===== config.mk =====
export PLATFORM = asap7
export DESIGN_NAME = multicycle_sequencer_flat
export DESIGN_NICKNAME = d
export VERILOG_FILES = /design/src/rtl/multicycle_sequencer_pkg.sv /design/src/rtl/multicycle_sequencer_if.sv /design/src/rtl/multicycle_sequencer_op_class_decoder.sv /design/src/rtl/multicycle_sequencer.sv /design/src/flat_wrapper.sv
export SDC_FILE = /design/constraint.sdc
export NUM_CORES = 1
export LEC_CHECK = 0
export CAP_MARGIN = 20
export CORE_UTILIZATION = 55
export CORNER = WC
export DETAILED_ROUTE_END_ITERATION = 8
export DONT_BUFFER_PORTS = 1
export PLACE_DENSITY = 0.73
export SLEW_MARGIN = 20
export SYNTH_ARGS = -nofsm -noshare
export SYNTH_HDL_FRONTEND = slang
export SYNTH_SLANG_ARGS = --single-unit

===== constraint.sdc =====
# times in ps, capacitances in fF
create_clock -name clock -period 670 [get_ports clock]
set_input_delay 134 -clock clock [delete_from_list [all_inputs] [get_ports clock]]
set_output_delay 134 -clock clock [all_outputs]
set_load 2 [all_outputs]

===== src/rtl/multicycle_sequencer_pkg.sv =====
// Shared RV64 multicycle control definitions: opcodes, FSM states, ALU op codes, op classes.
// Combinational helpers only; no latency or backpressure of its own.
package riscv_ctrl_pkg;

    localparam logic [6:0] OPC_R   = 7'b0110011;
    localparam logic [6:0] OPC_I   = 7'b0010011;
    localparam logic [6:0] OPC_LD  = 7'b0000011;
    localparam logic [6:0] OPC_SD  = 7'b0100011;
    localparam logic [6:0] OPC_BEQ = 7'b1100011;

    localparam logic [1:0] ALUOP_ADD   = 2'b00;
    localparam logic [1:0] ALUOP_SUB   = 2'b01;
    localparam logic [1:0] ALUOP_FUNCT = 2'b10;

    typedef enum logic [2:0] {
        ST_IDLE   = 3'd0,
        ST_FETCH  = 3'd1,
        ST_DECODE = 3'd2,
        ST_EXEC   = 3'd3,
        ST_MEM    = 3'd4,
        ST_WB     = 3'd5,
        ST_ERROR  = 3'd6
    } state_t;

    typedef enum logic [2:0] {
        CL_R   = 3'd0,
        CL_I   = 3'd1,
        CL_LD  = 3'd2,
        CL_SD  = 3'd3,
        CL_BEQ = 3'd4,
        CL_ILL = 3'd5
    } op_class_t;

    typedef struct packed {
        logic       mem_read;
        logic       mem_write;
        logic       ir_write;
        logic       pc_write;
        logic       pc_src;
        logic       alu_src;
        logic [1:0] alu_op;
        logic       reg_write;
        logic       mem_to_reg;
    } ctrl_t;

    // {alu_op, alu_src} for a class; held from EXEC through the end of the instruction
    function automatic logic [2:0] alu_setting(input op_class_t cls);
        logic [2:0] r;
        case (cls)
            CL_R:         r = {ALUOP_FUNCT, 1'b0};
            CL_I:         r = {ALUOP_FUNCT, 1'b1};
            CL_LD, CL_SD: r = {ALUOP_ADD,   1'b1};
            CL_BEQ:       r = {ALUOP_SUB,   1'b0};
            default:      r = 3'b000;
        endcase
        return r;
    endfunction

    function automatic logic is_mem_class(input op_class_t cls);
        return (cls == CL_LD) || (cls == CL_SD);
    endfunction

endpackage


===== src/rtl/multicycle_sequencer_if.sv =====
// Control/handshake bundle between the sequencer (master) and IR, memory port and datapath (slave).
// Pure wiring; timing and flow control are defined by the sequencer.
interface multicycle_sequencer_if #(
    parameter int CNT_W = 32
);
    logic             start;
    logic             halt_req;
    logic [31:0]      instruction;
    logic             zero;
    logic             mem_ready;
    logic             mem_read;
    logic             mem_write;
    logic             ir_write;
    logic             pc_write;
    logic             pc_src;
    logic             alu_src;
    logic [1:0]       alu_op;
    logic             reg_write;
    logic             mem_to_reg;
    logic [2:0]       state;
    logic             illegal_op;
    logic             timeout_err;
    logic [CNT_W-1:0] retired_count;

    modport master (
        input  start, halt_req, instruction, zero, mem_ready,
        output mem_read, mem_write, ir_write, pc_write, pc_src, alu_src, alu_op,
               reg_write, mem_to_reg, state, illegal_op, timeout_err, retired_count
    );

    modport slave (
        output start, halt_req, instruction, zero, mem_ready,
        input  mem_read, mem_write, ir_write, pc_write, pc_src, alu_src, alu_op,
               reg_write, mem_to_reg, state, illegal_op, timeout_err, retired_count
    );
endinterface


===== src/rtl/multicycle_sequencer_op_class_decoder.sv =====
// Opcode classifier shared with the datapath decoders: opcode[6:0] -> op class and legal flag.
// Purely combinational, zero latency, no flow control.
module op_class_decoder
    import riscv_ctrl_pkg::*;
(
    input  logic [6:0] opcode,
    output op_class_t  op_class,
    output logic       legal
);
    always_comb begin
        case (opcode)
            OPC_R:   op_class = CL_R;
            OPC_I:   op_class = CL_I;
            OPC_LD:  op_class = CL_LD;
            OPC_SD:  op_class = CL_SD;
            OPC_BEQ: op_class = CL_BEQ;
            default: op_class = CL_ILL;
        endcase
        legal = (op_class != CL_ILL);
    end
endmodule


===== src/rtl/multicycle_sequencer.sv =====
// Multicycle RV64 control FSM: one instruction at a time, beq 3 / R,I,sd 4 / ld 5 cycles plus memory waits.
// Stalls in FETCH/MEM until mem_ready; bounded by TIMEOUT_CYCLES (0 = wait forever).
module multicycle_sequencer
    import riscv_ctrl_pkg::*;
#(
    parameter int TIMEOUT_CYCLES = 16,
    parameter int CNT_W          = 32
) (
    input  logic                   clock,
    input  logic                   reset,
    multicycle_sequencer_if.master bus
);
    localparam int WC_W = (TIMEOUT_CYCLES > 2) ? $clog2(TIMEOUT_CYCLES) : 1;
    localparam logic [WC_W-1:0] WAIT_LAST =
        (TIMEOUT_CYCLES > 0) ? WC_W'(TIMEOUT_CYCLES - 1) : '0;

    state_t           st;
    op_class_t        cls_q;
    op_class_t        dec_class;
    logic             dec_legal;
    logic [WC_W-1:0]  wait_cnt;
    logic [CNT_W-1:0] cnt_q;
    logic             ill_q;
    logic             to_q;
    logic             wait_expired;
    ctrl_t            ctrl;

    op_class_decoder u_dec (
        .opcode   (bus.instruction[6:0]),
        .op_class (dec_class),
        .legal    (dec_legal)
    );

    assign wait_expired = (TIMEOUT_CYCLES > 0) && !bus.mem_ready && (wait_cnt == WAIT_LAST);

    // Moore strobes from state/class, plus Mealy terms on mem_ready and zero
    always_comb begin
        ctrl = '0;
        case (st)
            ST_FETCH: begin
                ctrl.mem_read = 1'b1;
                ctrl.ir_write = bus.mem_ready;
            end
            ST_EXEC: begin
                {ctrl.alu_op, ctrl.alu_src} = alu_setting(cls_q);
                if (cls_q == CL_BEQ) begin
                    ctrl.pc_write = 1'b1;
                    ctrl.pc_src   = bus.zero;
                end
            end
            ST_MEM: begin
                {ctrl.alu_op, ctrl.alu_src} = alu_setting(cls_q);
                ctrl.mem_read  = (cls_q == CL_LD);
                ctrl.mem_write = (cls_q == CL_SD);
                ctrl.pc_write  = (cls_q == CL_SD) && bus.mem_ready;
            end
            ST_WB: begin
                {ctrl.alu_op, ctrl.alu_src} = alu_setting(cls_q);
                ctrl.reg_write  = 1'b1;
                ctrl.mem_to_reg = (cls_q == CL_LD);
                ctrl.pc_write   = 1'b1;
            end
            default: ctrl = '0;
        endcase
    end

    always_ff @(posedge clock) begin
        if (reset) begin
            st       <= ST_IDLE;
            cls_q    <= CL_R;
            wait_cnt <= '0;
            cnt_q    <= '0;
            ill_q    <= 1'b0;
            to_q     <= 1'b0;
        end else begin
            case (st)
                ST_IDLE: begin
                    if (bus.start && !bus.halt_req) begin
                        st       <= ST_FETCH;
                        wait_cnt <= '0;
                    end
                end
                ST_FETCH: begin
                    if (bus.mem_ready) begin
                        st <= ST_DECODE;
                    end else if (wait_expired) begin
                        st   <= ST_ERROR;
                        to_q <= 1'b1;
                    end else begin
                        wait_cnt <= wait_cnt + WC_W'(1);
                    end
                end
                ST_DECODE: begin
                    cls_q <= dec_class;
                    if (dec_legal) begin
                        st <= ST_EXEC;
                    end else begin
                        st    <= ST_ERROR;
                        ill_q <= 1'b1;
                    end
                end
                ST_EXEC: begin
                    if (is_mem_class(cls_q)) begin
                        st       <= ST_MEM;
                        wait_cnt <= '0;
                    end else if (cls_q != CL_BEQ) begin
                        st <= ST_WB;
                    end
                end
                ST_MEM: begin
                    if (bus.mem_ready) begin
                        if (cls_q == CL_LD) begin
                            st <= ST_WB;
                        end
                    end else if (wait_expired) begin
                        st   <= ST_ERROR;
                        to_q <= 1'b1;
                    end else begin
                        wait_cnt <= wait_cnt + WC_W'(1);
                    end
                end
                ST_WB:    st <= st;
                ST_ERROR: st <= ST_ERROR;
                default:  st <= ST_ERROR;
            endcase

            // Retire overrides the per-state next state above
            if (ctrl.pc_write) begin
                cnt_q    <= cnt_q + CNT_W'(1);
                st       <= bus.halt_req ? ST_IDLE : ST_FETCH;
                wait_cnt <= '0;
            end
        end
    end

    always_ff @(posedge clock) begin
        if (!reset) begin
            assert (!(ctrl.mem_read && ctrl.mem_write));
        end
    end

    assign bus.mem_read      = ctrl.mem_read;
    assign bus.mem_write     = ctrl.mem_write;
    assign bus.ir_write      = ctrl.ir_write;
    assign bus.pc_write      = ctrl.pc_write;
    assign bus.pc_src        = ctrl.pc_src;
    assign bus.alu_src       = ctrl.alu_src;
    assign bus.alu_op        = ctrl.alu_op;
    assign bus.reg_write     = ctrl.reg_write;
    assign bus.mem_to_reg    = ctrl.mem_to_reg;
    assign bus.state         = st;
    assign bus.illegal_op    = ill_q;
    assign bus.timeout_err   = to_q;
    assign bus.retired_count = cnt_q;

endmodule


===== src/flat_wrapper.sv =====
// flat-port wrapper written by rule: the top's interface ports become plain ports
module multicycle_sequencer_flat import riscv_ctrl_pkg::*;
#(
    parameter int TIMEOUT_CYCLES = 16,
    parameter int CNT_W          = 32
)
  (clock, reset, bus_start, bus_halt_req, bus_instruction, bus_zero, bus_mem_ready, bus_mem_read, bus_mem_write, bus_ir_write, bus_pc_write, bus_pc_src, bus_alu_src, bus_alu_op, bus_reg_write, bus_mem_to_reg, bus_state, bus_illegal_op, bus_timeout_err, bus_retired_count);
  multicycle_sequencer_if #(.CNT_W(CNT_W)) bus_i ();
  input  logic clock;
  input  logic reset;
  input wire logic [$bits(bus_i.start)-1:0] bus_start;
  input wire logic [$bits(bus_i.halt_req)-1:0] bus_halt_req;
  input wire logic [$bits(bus_i.instruction)-1:0] bus_instruction;
  input wire logic [$bits(bus_i.zero)-1:0] bus_zero;
  input wire logic [$bits(bus_i.mem_ready)-1:0] bus_mem_ready;
  output wire logic [$bits(bus_i.mem_read)-1:0] bus_mem_read;
  output wire logic [$bits(bus_i.mem_write)-1:0] bus_mem_write;
  output wire logic [$bits(bus_i.ir_write)-1:0] bus_ir_write;
  output wire logic [$bits(bus_i.pc_write)-1:0] bus_pc_write;
  output wire logic [$bits(bus_i.pc_src)-1:0] bus_pc_src;
  output wire logic [$bits(bus_i.alu_src)-1:0] bus_alu_src;
  output wire logic [$bits(bus_i.alu_op)-1:0] bus_alu_op;
  output wire logic [$bits(bus_i.reg_write)-1:0] bus_reg_write;
  output wire logic [$bits(bus_i.mem_to_reg)-1:0] bus_mem_to_reg;
  output wire logic [$bits(bus_i.state)-1:0] bus_state;
  output wire logic [$bits(bus_i.illegal_op)-1:0] bus_illegal_op;
  output wire logic [$bits(bus_i.timeout_err)-1:0] bus_timeout_err;
  output wire logic [$bits(bus_i.retired_count)-1:0] bus_retired_count;
  assign bus_i.start = bus_start;
  assign bus_i.halt_req = bus_halt_req;
  assign bus_i.instruction = bus_instruction;
  assign bus_i.zero = bus_zero;
  assign bus_i.mem_ready = bus_mem_ready;
  assign bus_mem_read = bus_i.mem_read;
  assign bus_mem_write = bus_i.mem_write;
  assign bus_ir_write = bus_i.ir_write;
  assign bus_pc_write = bus_i.pc_write;
  assign bus_pc_src = bus_i.pc_src;
  assign bus_alu_src = bus_i.alu_src;
  assign bus_alu_op = bus_i.alu_op;
  assign bus_reg_write = bus_i.reg_write;
  assign bus_mem_to_reg = bus_i.mem_to_reg;
  assign bus_state = bus_i.state;
  assign bus_illegal_op = bus_i.illegal_op;
  assign bus_timeout_err = bus_i.timeout_err;
  assign bus_retired_count = bus_i.retired_count;
  multicycle_sequencer #(.TIMEOUT_CYCLES(TIMEOUT_CYCLES), .CNT_W(CNT_W)) u_core (.clock(clock), .reset(reset), .bus(bus_i));
endmodule

==> results of run 1 <==
kinds of logic after synthesis:
logic type | Yosys count | share of synthesized area (%)
compound gates | 42 | 12.53
xor+xnor | 24 | 10.26
flops | 44 | 33.32
buf+inv | 68 | 9.466
simple gates | 140 | 34.42
sequential cells by signal, summed over array words and instances, names as in the netlist:
name,cells
u_core.bus.state,3
u_core.bus.timeout_err,1
u_core.bus.retired_count,32
u_core.wait_cnt,4
u_core.cls_q,3
u_core.bus.illegal_op,1
worst max-delay path, delay by kind of cell (launching register included):
kind                   cells  cell delay, ps
AOI/OAI and AO/OA          1              36
buffers and inverters      3             176
DFF                        1             120
and+or+nand+nor            1              69
per-stage QoR:
stage          instance area [um2]  hold WS (ps)  setup slack [ps]
4_1_cts                      40.05         27.22             51.01
2_1_floorplan                38.51         95.06             179.4
3_3_place_gp                 39.34         97.45             138.3
6_report                     40.05         30.61             45.35
3_5_place_dp                 39.34         98.74             137.4
5_1_grt                      40.05         23.58             21.11
Yosys cell counts:
cell and n:
AOI211x1 3, XNOR2x1 7, XOR2x2 1, AOI21x1 2
OR4x1 16, AO32x1 2, OR5x1 5, OR5x2 2
AOI221x1 1, AND2x2 30, NAND3x1 1, XNOR2x2 16
OR2x4 1, AO21x1 8, OR2x2 5, DFFHQNx1 44
OA21x2 9, NOR2x1 9, AND3x1 21, INVx3 1
AND5x1 1, OAI22x1 1, INVx1 50, AND2x4 3
BUFx4f 1, NAND2x1 10, OAI21x1 8, AND4x1 3
BUFx6f 1, OR3x1 28, INVx2 2, OA211x2 8
NOR3x1 1, OR4x2 4, BUFx3 4, BUFx2 9
where the power goes:
group / internal [mW] / switching [mW] / total, mW
combinational: 0.00636 / 0.00787 / 0.0146
clock: 0.0126 / 0.0197 / 0.0323
sequential: 0.0620 / 0.000782 / 0.0629
total: 0.0809 / 0.0284 / 0.110
final cells by class:
class	instances	area (um2)	area share (%)
Clock buffer	7	0.6415	1.602
Clock inverter	1	0.07290	0.1820
Inverter	53	2.391	5.970
Multi-Input combinational cell	206	22.03	55.01
Sequential cell	44	12.83	32.03
Tap cell	60	1.750	4.368
Timing Repair Buffer	4	0.3353	0.8373
per-layer routing:
layer / vias to the layer above / track usage [%] / routed length (um)
M1: 1047 / - / -
M2: 1421 / 18.08 / 261
M3: 161 / 14.59 / 307
M4: 37 / 3.049 / 68
M5: 0 / 1.857 / 27
M6: 0 / 0 / 0
M7: - / 0 / 0
final timing paths:
path / to / slack (ps) / cells past startpoint
worst max register to register: u_core.bus.retired_count[16]$_SDFFE_PP0P_ / 122 / 7
worst min-delay path: u_core.cls_q[0]$_SDFFE_PP0P_ / 31 / 1
worst max-delay path: bus_pc_write / 45 / 5
worst min register to register: u_core.bus.timeout_err$_SDFFE_PP0P_ / 99 / 2
==> impl_results.md, run 1 <==
- Router iterations before antenna repair: 2
- Layout area overhead: 4.013%
- Nets: between 300 and 400
- Tmin final: 624.7 ps
- Routed len/inst: around 1.8 um
- Clk slew on worst S/H paths: between 60 and 70 ps
- Syn Nets: 356
- Iter 0 DRT Violations: 34
- DP Cell Count: around 370
- Worst setup startpoint: u_core.bus.state[1]$_SDFFE_PP0P_
- Slew @ Worst Pin: around 180 ps
- Commonest non-fill, non-tap cell in the layout: INVx1
- Cts bufs inserted: 5
- Post-Syn Area: between 30 and 40 um2
- Ant diodes: 0
- Top post-synthesis cells by area: DFFHQNx1 (33%), AND2x2 (6.8%), XNOR2x2 (6.7%), OR3x1 (6.4%), INVx1 (5.7%)
- Core area: ~67 um2
- Commonest non-fill, non-tap cells in the layout: INVx1 (49), DFFHQNx1 (44), AND2x2 (30)
- Critical hold path startpoint: reset
- Synth Instances: about 320
- H-tree Lvls: 2
- CP startpoint kind: flip-flop
- Total die area: about 110 um2
- Initial core utilization: between 50% and 60%
- Final setup fails: 0
- Die Width: a little over 10 um
- Yosys warnings: 1
- Synth area leader: DFFHQNx1
- Fill cell count: roughly 400
- Synth unique cells: 36
- Status: complete, no violations
- Top Ports: 85
- Vias per cell: around 7.1
- Final core occ: ~60%
- Reg2Reg Launch Point: u_core.bus.state[1]$_SDFFE_PP0P_
- Share of cells above drive strength 1: 30.16%
- Placer Congestion: approximately 0.55
- Cts repair resizes: 0
- Power per cell area: ~2700 nW/um2
- Fin crit share: between 90% and 100%
- Max Slew Vio Count: 0
- Largest net degree at the start of global routing: 36
- Top cell type's share of synthesized area: roughly 33%
- RSZ-0062 raised after global routing: false
- Pwr Total: approximately 0.11 mW
- Routed WL: 665 um
- Drt drc: 0
- Syn Area/Cell: 0.1211 um2
- Worst path slowest cell: DFFHQNx1
- Synth Register Bits: 44
- Crit Path Class: flip-flop to primary output
- Leakage: ~530 nW
- Clock skew after layout: 12.81 ps
- Die Y: just over 10 um
- CP Max Fanout: 34
- Maximum VDD drop: ~0.97 mV
- Arr. time, crit path: just under 500 ps
- Worst-Skew Late Latency: between 80 and 90 ps
- CP cell instances: BUFx2 > AND4x1 > AOI211x1 > BUFx5 > INVx1
- FMAX: approximately 1600 MHz
- # rows: 30
- Final hold violation count: 0
- Post-route ant nets: 0
- # port buffers: 0
- DR vias: 2,666
- Worst path required time: 536 ps
- Clk sinks: between 40 and 50
- Root buffer cell: BUFx2
- Clock tree buffer depth: 2
- Max stage delay on crit path: about 120 ps
- Hpwl dp: about 500 um
- Sequential area share after synthesis: about a third
- Total gr overflow: 0
- First-pass GRT wire length: between 1000 and 1500 um
- Post-CTS Setup Inserts: 0
- Hold Path Class: primary input to flip-flop
- Crit end category: primary output
- CTS tree: built
- Max-cap violations: 0
- Setup_tns: 0 ps
- All-Layer GR Usage: 7.702%
- Hold_buf cts: 0
- Vias in the first global route: 2,544
- Layout Cells excl Fill: 375
- Relative slew slack: between 40% and 50%
(Power assumes the default switching activity.)
==> inputs of run 2 (changes only) <==
Settings changed: CELL_PAD_IN_SITES_DETAIL_PLACEMENT from default to 2, CELL_PAD_IN_SITES_GLOBAL_PLACEMENT from default to 2, CORE_UTILIZATION 55 to 39, PLACE_DENSITY 0.73 to default, PLACE_DENSITY_LB_ADDON from default to 0.1.
==> impl_results.md, run 2 (synthesis results as in run 1) <==
- Maximum VDD drop: around 0.71 mV
- Top Ports: between 80 and 90
- Pwr Total: around 0.11 mW
- Root buffer cell: BUFx2
- Clk sinks: 44
- Total die area: between 100 and 150 um2
- CTS tree: built
- All-Layer GR Usage: 7.331%
- Fill cell count: 630
- Final setup fails: 0
- Post-CTS Setup Inserts: 0
- Drt drc: 0
- Clock skew after layout: between 9 and 10 ps
- First-pass GRT wire length: 1309 um
- Crit Path Class: flip-flop to primary output
- Worst hold slack: 25.65 ps
- H-tree Lvls: 2
- Commonest non-fill, non-tap cell in the layout: INVx1
- CP Max Fanout: 34
- Slew @ Worst Pin: just under 200 ps
- Setup_tns: 0 ps
- Placer Congestion: 0.5076
- Leakage: roughly 530 nW
- Post-route ant nets: 0
- R2R cell count: 6
- Cts repair resizes: 0
- DR vias: 2,657
- Die Y: around 12 um
- Status: complete, no violations
- Total gr overflow: 0
- Vias in the first global route: around 2,700
- Worst-Skew Late Latency: ~88 ps
- # port buffers: 0
- Hpwl dp: ~600 um
- Iter 0 DRT Violations: 77
- CP startpoint kind: flip-flop
- RSZ-0062 raised after global routing: false
- Multi-input logic area: 22.03 um2
- Die Width: around 12 um
- Register area: approximately 13 um2
- Routed WL: 811 um
- Commonest non-fill, non-tap cells in the layout: INVx1 (49), DFFHQNx1 (44), AND2x2 (30)
- Nets: around 350
- Fin crit share: 91.53%
- Cts bufs inserted: 5
- Initial core utilization: between 40% and 50%
- Clock tree buffer depth: 2
- Router iterations before antenna repair: 4
- Worst path required time: roughly 540 ps
- Ant diodes: 0
- Layout area overhead: 4.770%
- Crit end category: primary output
- Tmin final: 613.3 ps
- Core area: around 96 um2
- Max Slew Vio Count: 0
- Hold Path Stages: 1
- Final hold violation count: 0
- Max-cap violations: 0
- Arr. time, crit path: 479 ps
- # rows: 36
- Hold_buf cts: 0
- Routed len/inst: approximately 2.1 um
- Share of cells above drive strength 1: 30.16%
- Relative slew slack: 39.48%
- Max reg flops: 32
- Largest net degree at the start of global routing: 36
- Clk slew on worst S/H paths: roughly 64 ps
- Hold Path Class: primary input to flip-flop
- Power per cell area: 2708 nW/um2
- Vias per cell: about 6.9
- FMAX: 1631 MHz
## run 2: cell count changes in the layout (fill, tap and decap cells not counted)
cell    previous run  this run
BUFx4f             0         1
BUFx2              9         8
INVx5              0         1
BUFx10             1         0
## run 2: layout make-up
class	count	share of cell area, %
Multi-Input combinational cell	206	54.61
Sequential cell	44	31.80
Inverter	53	5.927
Tap cell	72	5.204
Clock buffer	6	1.193
Timing Repair Buffer	4	0.8312
Clock inverter	2	0.4337
## run 2: worst paths after layout
path	from	end	slack, ps
worst min-delay path	reset	u_core.cls_q[0]$_SDFFE_PP0P_	26
worst max-delay path	u_core.bus.state[1]$_SDFFE_PP0P_	bus_pc_write	57
worst max register to register	u_core.bus.retired_count[9]$_SDFFE_PP0P_	u_core.bus.retired_count[21]$_SDFFE_PP0P_	129
worst min register to register	u_core.bus.illegal_op$_SDFFE_PP0P_	u_core.bus.illegal_op$_SDFFE_PP0P_	99
## run 2: per-stage QoR
stage	setup WS (ps)	utilization, %	cell area (um2)	cells
2_1_floorplan	179.4	-	38.51	318
3_3_place_gp	141.1	41.32	39.69	379
3_5_place_dp	139.8	41.32	39.69	379
4_1_cts	45.94	42.00	40.34	387
5_1_grt	23.59	42.00	40.34	387
6_report	56.75	42.00	40.34	387
## run 2: routing by layer
metal | part of all wire, % | track usage, % | routed length, um
M3 | 44 | 13.84 | 356
M5 | 5.1 | 2.323 | 41
M2 | 42 | 16.43 | 342
M6 | 0 | 0 | 0
M7 | 0 | 0 | 0
M4 | 8.6 | 3.451 | 70
## run 2: critical path: stages (launching register included)
cell      delay, ps
DFFHQNx1        125
INVx2            47
AND5x1           77
AOI211x1         25
BUFx5            68
INVx1            47
## run 2: power breakdown
group | switching [mW] | internal [mW] | total, mW
Sequential | 0.000832 | 0.0620 | 0.0630
Clock | 0.0219 | 0.00954 | 0.0314
Combinational | 0.00803 | 0.00636 | 0.0148
Total | 0.0308 | 0.0779 | 0.109
